The PDK used here is IHP SG13G2 with a modified .lib file: the timing, capacitance and power values were changed, while the .lef, .gds and wire RC files are unchanged. All results below are for the modified .lib, and differ from what the original PDK gives.

<file path="src/rtl/seq_divider_by8_if.sv">
// Start/done handshake and operand/result bus for the 8-bit sequential divider.
interface seq_divider_by8_if;
   logic       start;
   logic [7:0] A;
   logic [7:0] B;
   logic [7:0] Q;
   logic [7:0] R;
   logic       busy;
   logic       done;
   logic       dbz;

   modport master (output start, A, B, input Q, R, busy, done, dbz);
   modport slave  (input start, A, B, output Q, R, busy, done, dbz);
endinterface

</file>
<file path="src/rtl/seq_divider_by8.sv">
// Sequential 8-bit restoring divider, one quotient bit per clock, start/done handshake.
// Optional two's complement mode: define SEQ_DIVIDER_SIGNED_EN.
module seq_divider_by8 (
   input  logic               clk,
   input  logic               rst,
   seq_divider_by8_if.slave   dif
);
   localparam int WIDTH = 8;

   typedef enum logic [1:0] {IDLE, RUN, DONE} state_t;

   state_t           state, state_nxt;
   logic [WIDTH-1:0] sr, dvs, p, q_r, r_r;
   logic [2:0]       cnt;
   logic             dbz_r;
   logic             accept, zero_div, last_iter;
   logic [WIDTH:0]   pshift, t;
   logic             qbit;
   logic [WIDTH-1:0] p_step, sr_step, a_mag, b_mag, q_fix, r_fix;

`ifdef SEQ_DIVIDER_SIGNED_EN
   logic neg_q, neg_r;
`endif

   // FSM state register
   always_ff @(posedge clk) begin
      if (rst) state <= IDLE;
      else     state <= state_nxt;
   end

   always_comb begin
      state_nxt = state;
      accept    = 1'b0;
      dif.busy  = 1'b0;
      dif.done  = 1'b0;
      case (state)
         IDLE: begin
            if (dif.start) begin
               accept    = 1'b1;
               state_nxt = zero_div ? DONE : RUN;
            end
         end
         RUN: begin
            dif.busy = 1'b1;
            if (last_iter) state_nxt = DONE;
         end
         DONE: begin
            dif.busy  = 1'b1;
            dif.done  = 1'b1;
            state_nxt = IDLE;
         end
         default: state_nxt = IDLE;
      endcase
   end

   assign zero_div  = (dif.B == '0);
   assign last_iter = (cnt == 3'd7);

   // One restoring step: shift in the next dividend bit, trial-subtract, keep on no borrow
   always_comb begin
      pshift  = {p, sr[WIDTH-1]};
      t       = pshift - {1'b0, dvs};
      qbit    = ~t[WIDTH];
      p_step  = qbit ? t[WIDTH-1:0] : pshift[WIDTH-1:0];
      sr_step = {sr[WIDTH-2:0], qbit};
   end

`ifdef SEQ_DIVIDER_SIGNED_EN
   // -128 has no positive 8-bit form but its magnitude 0x80 is correct as unsigned
   always_comb begin
      a_mag = dif.A[WIDTH-1] ? (~dif.A + 8'd1) : dif.A;
      b_mag = dif.B[WIDTH-1] ? (~dif.B + 8'd1) : dif.B;
      q_fix = neg_q ? (~sr_step + 8'd1) : sr_step;
      r_fix = neg_r ? (~p_step + 8'd1) : p_step;
   end
`else
   always_comb begin
      a_mag = dif.A;
      b_mag = dif.B;
      q_fix = sr_step;
      r_fix = p_step;
   end
`endif

   always_ff @(posedge clk) begin
      if (rst) begin
         sr    <= '0;
         dvs   <= '0;
         p     <= '0;
         cnt   <= '0;
         q_r   <= '0;
         r_r   <= '0;
         dbz_r <= 1'b0;
`ifdef SEQ_DIVIDER_SIGNED_EN
         neg_q <= 1'b0;
         neg_r <= 1'b0;
`endif
      end else if (accept) begin
         if (zero_div) begin
            q_r   <= '1;
            r_r   <= dif.A;
            dbz_r <= 1'b1;
         end else begin
            sr    <= a_mag;
            dvs   <= b_mag;
            p     <= '0;
            cnt   <= '0;
            dbz_r <= 1'b0;
`ifdef SEQ_DIVIDER_SIGNED_EN
            neg_q <= dif.A[WIDTH-1] ^ dif.B[WIDTH-1];
            neg_r <= dif.A[WIDTH-1];
`endif
         end
      end else if (state == RUN) begin
         sr  <= sr_step;
         p   <= p_step;
         cnt <= cnt + 3'd1;
         // Results land on the DONE entry edge so they are valid with done
         if (last_iter) begin
            q_r <= q_fix;
            r_r <= r_fix;
         end
      end
   end

   assign dif.Q   = q_r;
   assign dif.R   = r_r;
   assign dif.dbz = dbz_r;
endmodule

</file>
<file path="src/flat_wrapper.sv">
// flat-port wrapper written by rule: the top's interface ports become plain ports
module seq_divider_by8_flat 
  (clk, rst, dif_start, dif_A, dif_B, dif_Q, dif_R, dif_busy, dif_done, dif_dbz);
  seq_divider_by8_if dif_i ();
  input  logic clk;
  input  logic rst;
  input wire logic [$bits(dif_i.start)-1:0] dif_start;
  input wire logic [$bits(dif_i.A)-1:0] dif_A;
  input wire logic [$bits(dif_i.B)-1:0] dif_B;
  output wire logic [$bits(dif_i.Q)-1:0] dif_Q;
  output wire logic [$bits(dif_i.R)-1:0] dif_R;
  output wire logic [$bits(dif_i.busy)-1:0] dif_busy;
  output wire logic [$bits(dif_i.done)-1:0] dif_done;
  output wire logic [$bits(dif_i.dbz)-1:0] dif_dbz;
  assign dif_i.start = dif_start;
  assign dif_i.A = dif_A;
  assign dif_i.B = dif_B;
  assign dif_Q = dif_i.Q;
  assign dif_R = dif_i.R;
  assign dif_busy = dif_i.busy;
  assign dif_done = dif_i.done;
  assign dif_dbz = dif_i.dbz;
  seq_divider_by8 u_core (.clk(clk), .rst(rst), .dif(dif_i));
endmodule
</file>
<file path="config.mk">
export PLATFORM = ihp-sg13g2
export DESIGN_NAME = seq_divider_by8_flat
export DESIGN_NICKNAME = d
export VERILOG_FILES = /design/src/rtl/seq_divider_by8_if.sv /design/src/rtl/seq_divider_by8.sv /design/src/flat_wrapper.sv
export SDC_FILE = /design/constraint.sdc
export NUM_CORES = 1
export LEC_CHECK = 0
export ABC_AREA = 1
export BUFFER_PORTS_ARGS = -buffer_cell sg13g2_buf_4
export CORE_MARGIN = 20
export CORE_UTILIZATION = 55
export CTS_BUF_LIST = sg13g2_buf_8
export CTS_CLUSTER_SIZE = 5
export DETAILED_ROUTE_END_ITERATION = 6
export LIB_FILES = /design/modified/sg13g2_stdcell_typ_1p20V_25C.lib
export PLACE_DENSITY = 0.79
export SKIP_CTS_REPAIR_TIMING = 1
export SYNTH_ARGS = -nofsm -noshare
export SYNTH_HDL_FRONTEND = slang
export SYNTH_SLANG_ARGS = --single-unit
</file>
<file path="constraint.sdc">
create_clock -name clk -period 1.8 [get_ports clk]
set_input_delay 0.18 -clock clk [delete_from_list [all_inputs] [get_ports clk]]
set_output_delay 0.18 -clock clk [all_outputs]
set_load 0.05 [all_outputs]
</file>
<file path="ihp-sg13g2_excerpts/config.mk">
# Some lines of ihp-sg13g2/config.mk
# A value set with ?= is a default, which the design's own settings replace.
export DONT_USE_CELLS += \
sg13g2_lgcp_1 \
sg13g2_sighold \
sg13g2_slgcp_1 \
sg13g2_dfrbp_2
export CORE_MARGIN ?= 17.5
export PLACE_DENSITY ?= 0.65
export MIN_ROUTING_LAYER    ?= Metal2
export MAX_ROUTING_LAYER    ?= Metal5
</file>
<file path="ihp-sg13g2_excerpts/tech.lef">
# Some lines of ihp-sg13g2/lef/sg13g2_tech.lef
LAYER Metal2
  TYPE ROUTING ;
  DIRECTION VERTICAL ;
  PITCH 0.48 ;
  WIDTH 0.20 ;
END Metal2
LAYER Metal3
  TYPE ROUTING ;
  DIRECTION HORIZONTAL ;
  PITCH 0.42 ;
  WIDTH 0.20 ;
END Metal3
LAYER Metal4
  TYPE ROUTING ;
  DIRECTION VERTICAL ;
  PITCH 0.48 ;
  WIDTH 0.20 ;
END Metal4
LAYER Metal5
  TYPE ROUTING ;
  DIRECTION HORIZONTAL ;
  PITCH 0.42 ;
  WIDTH 0.20 ;
END Metal5
# Some lines of ihp-sg13g2/lef/sg13g2_stdcell.lef
SITE CoreSite
  CLASS CORE ;
  SIZE 0.48 BY 3.78 ;
END CoreSite
</file>
<file path="ihp-sg13g2_excerpts/setRC.tcl">
# Some lines of ihp-sg13g2/setRC.tcl
# kohm/um and pF/um, for estimates until the routed wires are extracted.
set_layer_rc -layer Metal2 -resistance 2.53519E-03 -capacitance 1.69121E-04
set_layer_rc -layer Metal3 -resistance 1.54329E-03 -capacitance 1.82832E-04
set_layer_rc -layer Metal4 -resistance 6.31424E-04 -capacitance 1.66454E-04
set_layer_rc -layer Metal5 -resistance 6.84051E-04 -capacitance 8.57431E-05
set_wire_rc -signal -resistance 2.07259E-03 -capacitance 1.73072E-04
set_wire_rc -clock -resistance 2.48603E-03 -capacitance 1.44812E-04
</file>
<file path="ihp-sg13g2_excerpts/modified/cells.lib">
/* Modified .lib (not the original IHP SG13G2 values) */
/* Excerpt of the modified library that the flow read. It holds, for a selection of cell families,
   the type with the most instances after synthesis of run 1. It also covers part of the worst setup
   path after synthesis of run 1. Some of that path's arcs have their delay table, with only the
   index points near the path's slews and loads. Further tables are examples, with their first few
   index points only. Everything else is left out. */
/* /design/modified/sg13g2_stdcell_typ_1p20V_25C.lib (modified) */
library (sg13g2_stdcell_typ_1p20V_25C) {
  delay_model : table_lookup;
  capacitive_load_unit (1,pf);
  leakage_power_unit : "1pW";
  time_unit : "1ns";
  voltage_unit : "1V";
  nom_voltage : 1.2;
  power_lut_template (POWER_7x7ds1) {
    variable_1 : input_transition_time;
    variable_2 : total_output_net_capacitance;
  }
  lu_table_template (TIMING_DELAY_7x7ds1) {
    variable_1 : input_net_transition;
    variable_2 : total_output_net_capacitance;
  }
  power_lut_template (passive_POWER_7x1ds1) {
    variable_1 : input_transition_time;
  }
  cell (sg13g2_a21oi_1) {
    area : 9.072;
    cell_leakage_power : 101.885;
    pin (Y) {
      direction : "output";
      function : "!((A1*A2)+B1)";
      timing () {
        related_pin : "A1";
        timing_sense : negative_unate;
        timing_type : combinational;
        cell_rise (TIMING_DELAY_7x7ds1) {
          index_1 ("0.0186, 0.0966");
          index_2 ("0.001, 0.0234");
          values ( \
            "0.0455029, 0.173342", \
            "0.0704684, 0.204827" \
          );
        }
      }
      internal_power () {
        related_pin : "B1";
        rise_power (POWER_7x7ds1) {
          index_1 ("0.0186, 0.0966, 0.174");
          index_2 ("0.001, 0.0234, 0.039");
          values ( \
            "0.00324103, 0.00388768, 0.00382803", \
            "0.00315512, 0.00352801, 0.00359743", \
            "0.00337768, 0.00341738, 0.00350338" \
          );
        }
      }
    }
    pin (A1) {
      direction : "input";
      capacitance : 0.00274267;
    }
    pin (A2) {
      direction : "input";
      capacitance : 0.00277504;
    }
    pin (B1) {
      direction : "input";
      capacitance : 0.00261924;
    }
  }
  cell (sg13g2_and2_1) {
    area : 9.072;
    cell_leakage_power : 107.336;
    pin (X) {
      direction : "output";
      function : "(A*B)";
      timing () {
        related_pin : "A";
        timing_sense : positive_unate;
        timing_type : combinational;
        cell_rise (TIMING_DELAY_7x7ds1) {
          index_1 ("0.0186, 0.0966, 0.174");
          index_2 ("0.001, 0.0234");
          values ( \
            "0.0656345, 0.133731", \
            "0.0975023, 0.166563", \
            "0.118415, 0.188293" \
          );
        }
      }
    }
    pin (A) {
      direction : "input";
      capacitance : 0.00239001;
    }
    pin (B) {
      direction : "input";
      capacitance : 0.00238395;
    }
  }
  cell (sg13g2_buf_1) {
    area : 7.2576;
    cell_leakage_power : 110.317;
    pin (X) {
      direction : "output";
      function : "A";
      timing () {
        related_pin : "A";
        timing_sense : positive_unate;
        timing_type : combinational;
        cell_rise (TIMING_DELAY_7x7ds1) {
          index_1 ("0.0186, 0.0966");
          index_2 ("0.001, 0.0234");
          values ( \
            "0.0646112, 0.14991", \
            "0.107867, 0.193996" \
          );
        }
      }
    }
    pin (A) {
      direction : "input";
      capacitance : 0.00262553;
    }
  }
  cell (sg13g2_dfrbpq_1) {
    area : 48.9888;
    cell_leakage_power : 428.833;
    pin (Q) {
      direction : "output";
      function : "IQ";
      timing () {
        related_pin : "CLK";
        timing_sense : non_unate;
        timing_type : rising_edge;
        cell_rise (TIMING_DELAY_7x7ds1) {
          index_1 ("0.0186, 0.0966");
          index_2 ("0.001, 0.0234, 0.039");
          values ( \
            "0.229779, 0.325687, 0.389362", \
            "0.285008, 0.381762, 0.445607" \
          );
        }
      }
    }
    pin (CLK) {
      direction : "input";
      capacitance : 0.00301895;
      internal_power () {
        rise_power (passive_POWER_7x1ds1) {
          index_1 ("0.0186, 0.0966, 0.174");
          values ( \
            "0.0111573, 0.0107671, 0.0107938" \
          );
        }
      }
    }
    pin (D) {
      direction : "input";
      capacitance : 0.00154739;
    }
    pin (RESET_B) {
      direction : "input";
      capacitance : 0.00554446;
    }
    ff (IQ,IQN) {
      clear : "RESET_B'";
      clocked_on : "CLK";
      next_state : "D";
    }
  }
  cell (sg13g2_inv_1) {
    area : 5.4432;
    cell_leakage_power : 42.2121;
    pin (Y) {
      direction : "output";
      function : "!(A)";
    }
    pin (A) {
      direction : "input";
      capacitance : 0.00367034;
    }
  }
  cell (sg13g2_inv_2) {
    area : 7.2576;
    pin (Y) {
      direction : "output";
      function : "!(A)";
      timing () {
        related_pin : "A";
        timing_sense : negative_unate;
        timing_type : combinational;
        cell_rise (TIMING_DELAY_7x7ds1) {
          index_1 ("0.0186, 0.0966, 0.174");
          index_2 ("0.001, 0.0468");
          values ( \
            "0.0239616, 0.112965", \
            "0.0451091, 0.169799", \
            "0.0553775, 0.214541" \
          );
        }
      }
    }
    pin (A) {
      direction : "input";
      capacitance : 0.00726385;
    }
  }
  cell (sg13g2_nand2_1) {
    area : 7.2576;
    cell_leakage_power : 113.744;
    pin (Y) {
      direction : "output";
      function : "!(A*B)";
    }
    pin (A) {
      direction : "input";
      capacitance : 0.00259734;
    }
    pin (B) {
      direction : "input";
      capacitance : 0.00268031;
    }
  }
  cell (sg13g2_nand3_1) {
    area : 9.072;
    pin (Y) {
      direction : "output";
      function : "!(A*B*C)";
      timing () {
        related_pin : "B";
        timing_sense : negative_unate;
        timing_type : combinational;
        cell_rise (TIMING_DELAY_7x7ds1) {
          index_1 ("0.0186, 0.0966");
          index_2 ("0.001, 0.0234");
          values ( \
            "0.0265835, 0.0837858", \
            "0.0513423, 0.122781" \
          );
        }
      }
    }
    pin (A) {
      direction : "input";
      capacitance : 0.00259179;
    }
    pin (B) {
      direction : "input";
      capacitance : 0.00270854;
    }
    pin (C) {
      direction : "input";
      capacitance : 0.00268125;
    }
  }
  cell (sg13g2_nor2_1) {
    area : 7.2576;
    cell_leakage_power : 58.0465;
    pin (Y) {
      direction : "output";
      function : "!(A+B)";
    }
    pin (A) {
      direction : "input";
      capacitance : 0.00389207;
    }
    pin (B) {
      direction : "input";
      capacitance : 0.0037364;
    }
  }
  cell (sg13g2_nor2_2) {
    area : 10.8864;
    pin (Y) {
      direction : "output";
      function : "!(A+B)";
      timing () {
        related_pin : "B";
        timing_sense : negative_unate;
        timing_type : combinational;
        cell_rise (TIMING_DELAY_7x7ds1) {
          index_1 ("0.0186, 0.0966, 0.174");
          index_2 ("0.001, 0.0234");
          values ( \
            "0.0295079, 0.0943513", \
            "0.0490057, 0.12658", \
            "0.0590387, 0.153532" \
          );
        }
      }
    }
    pin (A) {
      direction : "input";
      capacitance : 0.00742825;
    }
    pin (B) {
      direction : "input";
      capacitance : 0.00717353;
    }
  }
  cell (sg13g2_o21ai_1) {
    area : 9.072;
    cell_leakage_power : 131.706;
    pin (Y) {
      direction : "output";
      function : "!((A1+A2)*B1)";
      timing () {
        related_pin : "A1";
        timing_sense : negative_unate;
        timing_type : combinational;
        cell_fall (TIMING_DELAY_7x7ds1) {
          index_1 ("0.0186, 0.0966, 0.174");
          index_2 ("0.001, 0.0234");
          values ( \
            "0.0393913, 0.120176", \
            "0.0622304, 0.150072", \
            "0.0764031, 0.175353" \
          );
        }
      }
      internal_power () {
        related_pin : "B1";
        rise_power (POWER_7x7ds1) {
          index_1 ("0.0186, 0.0966");
          index_2 ("0.001, 0.0234, 0.039");
          values ( \
            "0.00298622, 0.00389179, 0.00387835", \
            "0.00271579, 0.0034756, 0.00354432" \
          );
        }
      }
    }
    pin (A1) {
      direction : "input";
      capacitance : 0.00357384;
    }
    pin (A2) {
      direction : "input";
      capacitance : 0.00354104;
    }
    pin (B1) {
      direction : "input";
      capacitance : 0.00340221;
    }
  }
  cell (sg13g2_tiehi) {
    area : 7.2576;
    cell_leakage_power : 42.9689;
    pin (L_HI) {
      direction : "output";
      function : "1";
    }
  }
  cell (sg13g2_xnor2_1) {
    area : 14.5152;
    cell_leakage_power : 159.709;
    pin (Y) {
      direction : "output";
      function : "!(A^B)";
      timing () {
        related_pin : "A";
        timing_sense : non_unate;
        timing_type : combinational;
        cell_rise (TIMING_DELAY_7x7ds1) {
          index_1 ("0.0186, 0.0966");
          index_2 ("0.001, 0.0234");
          values ( \
            "0.0636434, 0.218106", \
            "0.0958672, 0.255742" \
          );
        }
      }
    }
    pin (A) {
      direction : "input";
      capacitance : 0.00477852;
    }
    pin (B) {
      direction : "input";
      capacitance : 0.00432506;
    }
  }
}
</file>
(results with the modified .lib)
The excerpt's cells in the synthesized netlist of run 1
{"cell_type": "dfrbpq_1", "n": 46, "area_um2": 2253.5}
{"cell_type": "o21ai_1", "n": 46, "area_um2": 417.3}
{"cell_type": "a21oi_1", "n": 41, "area_um2": 372.0}
{"cell_type": "inv_1", "n": 35, "area_um2": 190.5}
{"cell_type": "nand2_1", "n": 25, "area_um2": 181.4}
{"cell_type": "nand3_1", "n": 14, "area_um2": 127.0}
{"cell_type": "inv_2", "n": 12, "area_um2": 87.1}
{"cell_type": "nor2_1", "n": 12, "area_um2": 87.1}
{"cell_type": "buf_1", "n": 8, "area_um2": 58.1}
{"cell_type": "xnor2_1", "n": 6, "area_um2": 87.1}
{"cell_type": "nor2_2", "n": 4, "area_um2": 43.5}
{"cell_type": "and2_1", "n": 3, "area_um2": 27.2}
{"cell_type": "tiehi", "n": 1, "area_um2": 7.3}
{"cell_type": "types not in the excerpt (13)", "n": 53, "area_um2": 640.5}
{"cell_type": "total", "n": 306, "area_um2": 4579.5}

Cell delays on the worst setup path before layout of run 1
OpenSTA, ideal clock, no wires.
{"block": "synth_path_start", "kind": "reg2reg", "launch_clock_arrival_ns": 0.0000}
{"cell_type": "dfrbpq_1", "pins": "CLK->Q", "edge_in_out": "rise->rise", "input_transition_ns": 0.0000, "load_pF": 0.0167, "cell_delay_ns": 0.2835, "out_arrival_ns": 0.2835}
{"cell_type": "inv_2", "pins": "A->Y", "edge_in_out": "rise->fall", "input_transition_ns": 0.1136, "load_pF": 0.0070, "cell_delay_ns": 0.0639, "out_arrival_ns": 0.3474}
{"cell_type": "nor2_2", "pins": "B->Y", "edge_in_out": "fall->rise", "input_transition_ns": 0.0438, "load_pF": 0.0085, "cell_delay_ns": 0.0588, "out_arrival_ns": 0.4063}
{"cell_type": "o21ai_1", "pins": "A1->Y", "edge_in_out": "rise->fall", "input_transition_ns": 0.0560, "load_pF": 0.0092, "cell_delay_ns": 0.0813, "out_arrival_ns": 0.4876}
{"cell_type": "nand2_2", "pins": "A->Y", "edge_in_out": "fall->rise", "input_transition_ns": 0.0645, "load_pF": 0.0051, "cell_delay_ns": 0.0347, "out_arrival_ns": 0.5223}
{"cell_type": "nand2_2", "pins": "A->Y", "edge_in_out": "rise->fall", "input_transition_ns": 0.0345, "load_pF": 0.0092, "cell_delay_ns": 0.0458, "out_arrival_ns": 0.5681}
{"cell_type": "nand2_2", "pins": "A->Y", "edge_in_out": "fall->rise", "input_transition_ns": 0.0382, "load_pF": 0.0051, "cell_delay_ns": 0.0284, "out_arrival_ns": 0.5965}
{"cell_type": "nand2_2", "pins": "A->Y", "edge_in_out": "rise->fall", "input_transition_ns": 0.0346, "load_pF": 0.0092, "cell_delay_ns": 0.0458, "out_arrival_ns": 0.6424}
{"cell_type": "nand2_2", "pins": "A->Y", "edge_in_out": "fall->rise", "input_transition_ns": 0.0382, "load_pF": 0.0051, "cell_delay_ns": 0.0284, "out_arrival_ns": 0.6708}
{"cell_type": "nand2_2", "pins": "A->Y", "edge_in_out": "rise->fall", "input_transition_ns": 0.0346, "load_pF": 0.0092, "cell_delay_ns": 0.0458, "out_arrival_ns": 0.7167}
{"cell_type": "nand2_2", "pins": "A->Y", "edge_in_out": "fall->rise", "input_transition_ns": 0.0382, "load_pF": 0.0051, "cell_delay_ns": 0.0284, "out_arrival_ns": 0.7451}
{"cell_type": "nand2_2", "pins": "A->Y", "edge_in_out": "rise->fall", "input_transition_ns": 0.0346, "load_pF": 0.0092, "cell_delay_ns": 0.0458, "out_arrival_ns": 0.7910}
{"cell_type": "nand2_2", "pins": "A->Y", "edge_in_out": "fall->rise", "input_transition_ns": 0.0382, "load_pF": 0.0053, "cell_delay_ns": 0.0286, "out_arrival_ns": 0.8196}
{"cell_type": "nand3_1", "pins": "A->Y", "edge_in_out": "rise->fall", "input_transition_ns": 0.0349, "load_pF": 0.0103, "cell_delay_ns": 0.0961, "out_arrival_ns": 0.9157}
{"cell_type": "nand2_2", "pins": "A->Y", "edge_in_out": "fall->rise", "input_transition_ns": 0.1000, "load_pF": 0.0077, "cell_delay_ns": 0.0475, "out_arrival_ns": 0.9633}
{"cell_type": "nand2_2", "pins": "A->Y", "edge_in_out": "rise->fall", "input_transition_ns": 0.0374, "load_pF": 0.0050, "cell_delay_ns": 0.0377, "out_arrival_ns": 1.0010}
{"cell_type": "nand2_2", "pins": "A->Y", "edge_in_out": "fall->rise", "input_transition_ns": 0.0279, "load_pF": 0.0078, "cell_delay_ns": 0.0297, "out_arrival_ns": 1.0307}
{"cell_type": "nand2_2", "pins": "A->Y", "edge_in_out": "rise->fall", "input_transition_ns": 0.0322, "load_pF": 0.0265, "cell_delay_ns": 0.0805, "out_arrival_ns": 1.1111}
{"cell_type": "nor2_2", "pins": "B->Y", "edge_in_out": "fall->rise", "input_transition_ns": 0.0814, "load_pF": 0.0232, "cell_delay_ns": 0.1196, "out_arrival_ns": 1.2307}
{"cell_type": "nand2_2", "pins": "A->Y", "edge_in_out": "rise->fall", "input_transition_ns": 0.1121, "load_pF": 0.0052, "cell_delay_ns": 0.0564, "out_arrival_ns": 1.2871}
{"cell_type": "nand3_1", "pins": "B->Y", "edge_in_out": "fall->rise", "input_transition_ns": 0.0403, "load_pF": 0.0051, "cell_delay_ns": 0.0448, "out_arrival_ns": 1.3319}
{"cell_type": "nand2b_2", "pins": "B->Y", "edge_in_out": "rise->fall", "input_transition_ns": 0.0424, "load_pF": 0.0071, "cell_delay_ns": 0.0435, "out_arrival_ns": 1.3754}
{"cell_type": "inv_2", "pins": "A->Y", "edge_in_out": "fall->rise", "input_transition_ns": 0.0346, "load_pF": 0.0015, "cell_delay_ns": 0.0294, "out_arrival_ns": 1.4048}
{"block": "synth_capture", "t_arrival_ns": 1.4048, "required_ns": 1.6305, "path_slack_ns": 0.2257}

(results with the modified .lib)
==> results of run 1 <==
## cells in the final DEF (no fill, tap or decap), types with 2 or more instances in the layout
cell type  count
xnor2_1        6
buf_1         31
o21ai_1       46
a21oi_2        5
nor3_1         2
buf_4         38
dfrbpq_1      41
xor2_1         5
dfrbpq_2       5
nand3_1       14
buf_8          9
nor2_2         4
tiehi         46
a221oi_1       5
inv_1         37
nand2b_2       9
nand2b_1       5
buf_2          3
nor2_1        12
nand2_2       19
and2_1         3
a21oi_1       36
nand2_1       23
inv_2         11
## metal layers
metal | track usage (%) | wire (um) | up-vias
Metal4 | 0 | 223 | 0
Metal2 | 18.4 | 4810 | 953
Metal1 | - | - | 1217
Metal3 | 10.2 | 3480 | 38
Metal5 | 0 | 0 | -
## state kept, by name, summed over array words and instances, names as in the netlist
register,flops
u_core.state,2
u_core.sr,8
u_core.dif.Q,8
u_core.p,8
u_core.cnt,3
u_core.dif.R,8
u_core.dvs,8
u_core.dif.dbz,1
## final timing paths
kind                       from  slack, ns              end
hold reg to reg   u_core.cnt[2]       0.39    u_core.cnt[2]
setup reg to reg  u_core.dvs[1]       0.05  u_core.dif.R[2]
hold / removal         dif_B[2]       0.14    u_core.dvs[2]
setup / recovery  u_core.dvs[1]       0.05  u_core.dif.R[2]
## critical path: stages (launching register included)
cell and delay [ns]:
dfrbpq_2 0.30, inv_4 0.05, nor2_2 0.06, o21ai_1 0.08
nand2_2 0.04, nand2_2 0.05, nand2_2 0.03, nand2_2 0.05
nand2_2 0.03, nand2_2 0.05, nand2_2 0.03, nand2_2 0.05
nand2_2 0.03, nand3_1 0.12, nand2_2 0.06, nand2_2 0.04
nand2_2 0.03, nand2_2 0.10, buf_1 0.13, o21ai_1 0.08
nand2_2 0.08, a21oi_2 0.07
## through the flow
| step | setup TNS [ns] | area [sq um] |
|---|---|---|
| after detailed placement | 0 | 5500 |
| after global routing | -1.12 | 5860 |
| after floorplan | 0 | 4910 |
| after CTS | -0.0499 | 5720 |
| final | 0 | 5860 |
| after global placement | 0 | 5500 |
## Yosys cell counts
master | instances | area, sq um
inv_2 | 12 | 87.1
nor4_1 | 1 | 10.9
o21ai_1 | 46 | 417
nand3b_1 | 1 | 12.7
xor2_1 | 5 | 72.6
xnor2_1 | 6 | 87.1
nand3_1 | 14 | 127
nor2_1 | 12 | 87.1
nor2b_1 | 1 | 9.07
nor3_1 | 2 | 18.1
nor2_2 | 4 | 43.5
a21oi_1 | 41 | 372
nand2b_1 | 5 | 45.4
and3_1 | 1 | 12.7
nand2_1 | 25 | 181
and2_1 | 3 | 27.2
tiehi | 1 | 7.26
nand2_2 | 17 | 185
buf_1 | 8 | 58.1
nand2b_2 | 9 | 131
a221oi_1 | 5 | 72.6
nand4_1 | 1 | 10.9
buf_2 | 4 | 36.3
inv_1 | 35 | 191
dfrbpq_1 | 46 | 2250
buf_8 | 1 | 23.6
## cells by family after synthesis
kind of cell           Yosys count
AND/OR/NAND/NOR                 96
other                            1
AO/OA/AOI/OAI                   92
buffers and inverters           60
flip-flops                      46
XOR/XNOR                        11
## power by group through the flow
| stage | registers (W) | clock network, W | logic (W) |
|---|---|---|---|
| finish | 0.00152 | 0.000820 | 0.000518 |
| floorplan | 0.00152 | 0 | 0.000355 |
| CTS | 0.00152 | 0.000832 | 0.000464 |
| global route | 0.00152 | 0.000869 | 0.000568 |
| detailed placement | 0.00153 | 0 | 0.000460 |
| global placement | 0.00153 | 0 | 0.000451 |
## cell type report
cell class	instances	share of cell area [%]
Clock buffer	9	3.62
Clock inverter	2	0.186
Inverter	47	4.80
Multi-Input combinational cell	199	33.4
Sequential cell	46	38.6
Tie cell	46	5.69
Timing Repair Buffer	72	13.7
==> results_dict.tcl, run 1 <==
set metrics [dict create \
    num_antenna_cells 0 \
    clk_pin_slew_ns 0.04 \
    die-width_um 131 \
    io_pins 38 \
    setup_viol 0 \
    pwr-share-clk_pct 28.7 \
    rsz0062_at_grt "yes" \
    cts_buffers 9 \
    p_sw_share_pct 20.1 \
    post-route-period-util_pct 97.3 \
    fillers 384 \
    critical_path.max_fanout 8 \
    r2r_cells 21 \
    worstMarginPinSlew_ns 0.298 \
    cp.required_ns 1.86 \
    relSlewSlack_pct 88.1 \
    status "complete, no violations" \
    cts-htree-levels 3 \
    die_height_um 131 \
    start_kind "flip-flop" \
    grt_max_degree 9 \
    syn2layout_area_growth_pct 28.0 \
    p_leak_nw 134 \
    dp_cells 397 \
    grt_overflow 0 \
    power_w 0.00286 \
    p_seq_share_pct 53.1 \
    vias_per_cell 5.24 \
    synth_compound_area_share_pct 18.8 \
    synthXorXnorAreaFrac_pct 3.49 \
    netlist_area_sq_mm 0.00458 \
    io_buffers 37 \
    hold_ws_ns 0.138 \
    clockBufferDepth 2 \
    synth-simple-area-share_pct 19.7 \
    post-route-util_pct 74.3 \
    grt_pass1_wl_um 13400 \
    dieArea_sq_mm 0.0172 \
    timing_hold_violations_final 0 \
    gp_congestion 0.493 \
    crit_type "reg2reg" \
    drc 0 \
    drv_slew 0 \
    drt-total-wl_um 8510 \
    start_util_pct 58.1 \
    post-route-min-period_ns 1.75 \
    syn_inst 306 \
    cts_tree "built" \
    max-vdd-ir-drop_uv 5430 \
    wl_per_cell_um 20.2 \
    hold_class "in2reg" \
    crit_path_end_kind "flip-flop" \
    max_cap_violations 0 \
    intPower_w 0.00228 \
    synth_cell_types 26 \
    clock-sinks 46 \
    drv_fanout 0 \
    drtAntennaViolNets 0 \
    yosysWarnings 1 \
    max_freq_mhz 571 \
    dpl_worst_slack_ns 0.00828 \
    ys_ff_latch 46 \
    dr.first_iter.drc_count 87 \
    muxShareOfSynthArea_pct 0 \
    grt_pass1_vias 2169 \
    dp_hpwl_um 6720 \
    hold_depth 3 \
    finalWorstSetupSlack_ns 0.0478 \
    core_area_sq_mm 0.00789 \
    multiInputGateArea_sq_mm 0.00196 \
    via_count 2208 \
    antenna_found_initial 0 \
    clock_latency_ns 0.24 \
    switchingPower_w 0.000573 \
    comb_power_share_pct 18.1 \
    power_density_mw_per_mm2 487 \
    yosysSeqAreaShare_pct 49.2 \
    dr.pass1.iters 4 \
    avgSynthCellArea_sq_um 15.0 \
    clk_root_buffer_cell "buf_8" \
    cp_data_arrival_time_ns 1.81 \
    fin_cells 421 \
    track_usage_pct 6.88 \
    nets 440 \
    drive_gt1_share_pct 24.7 \
    skew_ns 0.00398 \
    tapCellCount 0 \
    regArea_sq_mm 0.00226 \
    rows 23 \
    synth_comb_area_leader "simple AND/OR/NAND/NOR gates" \
]
Note: power is estimated with default switching activity, not from simulation.
==> run 2, diff against run 1 <==
--- a/config.mk
+++ b/config.mk
@@ -12,6 +12,7 @@
 export CTS_BUF_LIST = sg13g2_buf_8
 export CTS_CLUSTER_SIZE = 5
 export DETAILED_ROUTE_END_ITERATION = 6
+export GPL_TIMING_DRIVEN = 0
 export LIB_FILES = /design/modified/sg13g2_stdcell_typ_1p20V_25C.lib
 export PLACE_DENSITY = 0.79
 export SKIP_CTS_REPAIR_TIMING = 1
(results with the modified .lib)
==> run 2 against run 1 <==
The run now ends with negative setup slack unresolved. Combinational power grew 6.2%. Global-route usage grew 0.64 points. Setup slack lost 0.11 ns. First-iteration DRC count grew 77%. Core utilization grew 1.4 points.
==> results_dict.tcl, run 2 (synthesis gave the netlist of run 1 again) <==
set metrics [dict create \
    wl_metal4_um 609 \
    clk_pin_slew_ns 0.04 \
    fin_cells 426 \
    cp_top_family "simple AND/OR/NAND/NOR gates" \
    p_leak_nw 137 \
    grt_pass1_wl_um 14500 \
    hp-start "dif_B[2]" \
    timing_hold_violations_final 0 \
    hold_end "u_core.dvs[2]" \
    grt_pass1_vias 2316 \
    core_area_sq_mm 0.00789 \
    status "complete, but fails checks" \
    post-route-period-util_pct 104 \
    gp_congestion 0.492 \
    fillers 351 \
    wl_metal2_um 4920 \
    max-vdd-ir-drop_uv 10300 \
    cp.required_ns 1.88 \
    power_density_mw_per_mm2 483 \
    via_count 2349 \
    tapCellCount 0 \
    drive_gt1_share_pct 27.0 \
    crit_path_end_kind "flip-flop" \
    layout_common_cells "o21ai_1 (46), tiehi (46), buf_4 (43), dfrbpq_1 (43), inv_1 (37)" \
    crit_path_top_delay_cell "dfrbpq_1" \
    drt-total-wl_um 9320 \
    crit_type "reg2reg" \
    hold_ws_ns 0.139 \
    start_kind "flip-flop" \
    wl_metal3_um 3750 \
    dpl_worst_slack_ns -0.368 \
    grt_use_metal2_pct 20.0 \
    finalWorstSetupSlack_ns -0.0634 \
    die-width_um 131 \
    dr.first_iter.drc_count 154 \
    dp_cells 401 \
    critical_path.max_fanout 8 \
    track_usage_pct 7.52 \
    post-route-min-period_ns 1.86 \
    rows 23 \
    nets 445 \
    cts-htree-levels 3 \
    relSlewSlack_pct 86.4 \
    drtAntennaViolNets 0 \
    dp_hpwl_um 7240 \
    path_buf_inv 1 \
    cp_data_arrival_time_ns 1.94 \
    cts_tree "built" \
    drc 0 \
    syn2layout_area_growth_pct 30.4 \
    worst_path_most_repeated_cell "nand2_2" \
    antenna_found_initial 0 \
    timing.rr.end "u_core.dif.R[1]" \
    clock_latency_ns 0.24 \
    r2r_start "u_core.p[0]" \
    worst-path-stages 20 \
    failed_checks "negative setup slack" \
    grt_max_degree 9 \
    clk_root_buffer_cell "buf_8" \
    worstMarginPinSlew_ns 0.341 \
    vias_per_cell 5.51 \
    clock-sinks 46 \
    r2r_cells 20 \
    crit_chain "nor2_2, o21ai_1, nand2_2, nand2_2, nand2_2, nand2_2, nand2_2, nand2_2, nand2_2, nand2_2, nand2_2, nand3_1, nand2_2, nand3_1, nand2_2, nor2_2, nand2_2, nand3_1, nand2b_2, inv_2" \
    max_freq_mhz 537 \
    clockBufferDepth 2 \
    metal3_usage_pct 11.1 \
    drv_fanout 0 \
    io_buffers 37 \
    hold_class "in2reg" \
    hold_depth 3 \
    num_antenna_cells 0 \
    cts_buffers 9 \
    grt_use_metal4_pct 0.108 \
    wl_per_cell_um 21.9 \
    drv_slew 0 \
    skew_ns 0.00375 \
    gr-max-usage-layer "Metal2" \
    die_height_um 131 \
    rsz0062_at_grt "yes" \
    max_cap_violations 0 \
    io_pins 38 \
    rrSetupSlack_ns -0.06 \
    max_stage_delay_ns 0.36 \
    grt_overflow 0 \
    dr.pass1.iters 4 \
    setup_viol 12 \
    dieArea_sq_mm 0.0172 \
    start_util_pct 58.1 \
]
run 2: where the power goes:
group,internal (W),switching (W)
Combinational,0.000268,0.000281
Clock,0.000549,0.000269
Sequential,0.00148,0.0000369
Total,0.00230,0.000587
run 2: through the flow:
| step | total power [W] | setup TNS, ns | instance area [sq um] | util, % |
|---|---|---|---|---|
| global route | 0.00300 | -3.00 | 5970 | 75.7 |
| floorplan | 0.00188 | 0 | 4910 | - |
| CTS | 0.00283 | -7.59 | 5760 | 73.0 |
| detailed placement | 0.00201 | -6.18 | 5540 | 70.2 |
| finish | 0.00288 | -0.330 | 5970 | 75.7 |
| global placement | 0.00198 | 0 | 5440 | 69.0 |
run 2: tightest hold or removal path: cells and delay by family:
| family | cells | cell delay, ns |
|---|---|---|
| buffers and inverters | 1 | 0.08 |
| and+or+nand+nor | 1 | 0.04 |
| AOI/OAI and AO/OA | 1 | 0.03 |
run 2: cell type report:
class,instances,area [sq um],share of cell area (%)
sequential,46,2260,37.8
multi-input combinational,199,1960,32.9
timing repair buffer,65,800,13.4
tie,46,334,5.59
inverter,47,278,4.65
clock buffer,9,212,3.55
buffer,12,114,1.91
clock inverter,2,10.9,0.182
run 2: worst max-delay path by stage:
| stage | to | start | slack [ns] |
|---|---|---|---|
| floorplan | u_core.dif.R[4] | u_core.dvs[0] | 0.23 |
| detailed placement | u_core.dif.R[0] | u_core.cnt[0] | -0.37 |
| finish | u_core.dif.R[1] | u_core.p[0] | -0.06 |
| global placement | u_core.dif.R[1] | u_core.dvs[0] | 0.01 |
| CTS | u_core.dif.R[0] | u_core.cnt[0] | -0.45 |
| global route | u_core.dif.R[1] | u_core.p[0] | -0.23 |
run 2: per-layer routing:
layer / vias to the layer above / share of wire, %
Metal2: 997 / 53
Metal5: - / 0.47
Metal4: 5 / 6.5
Metal1: 1230 / -
Metal3: 117 / 40
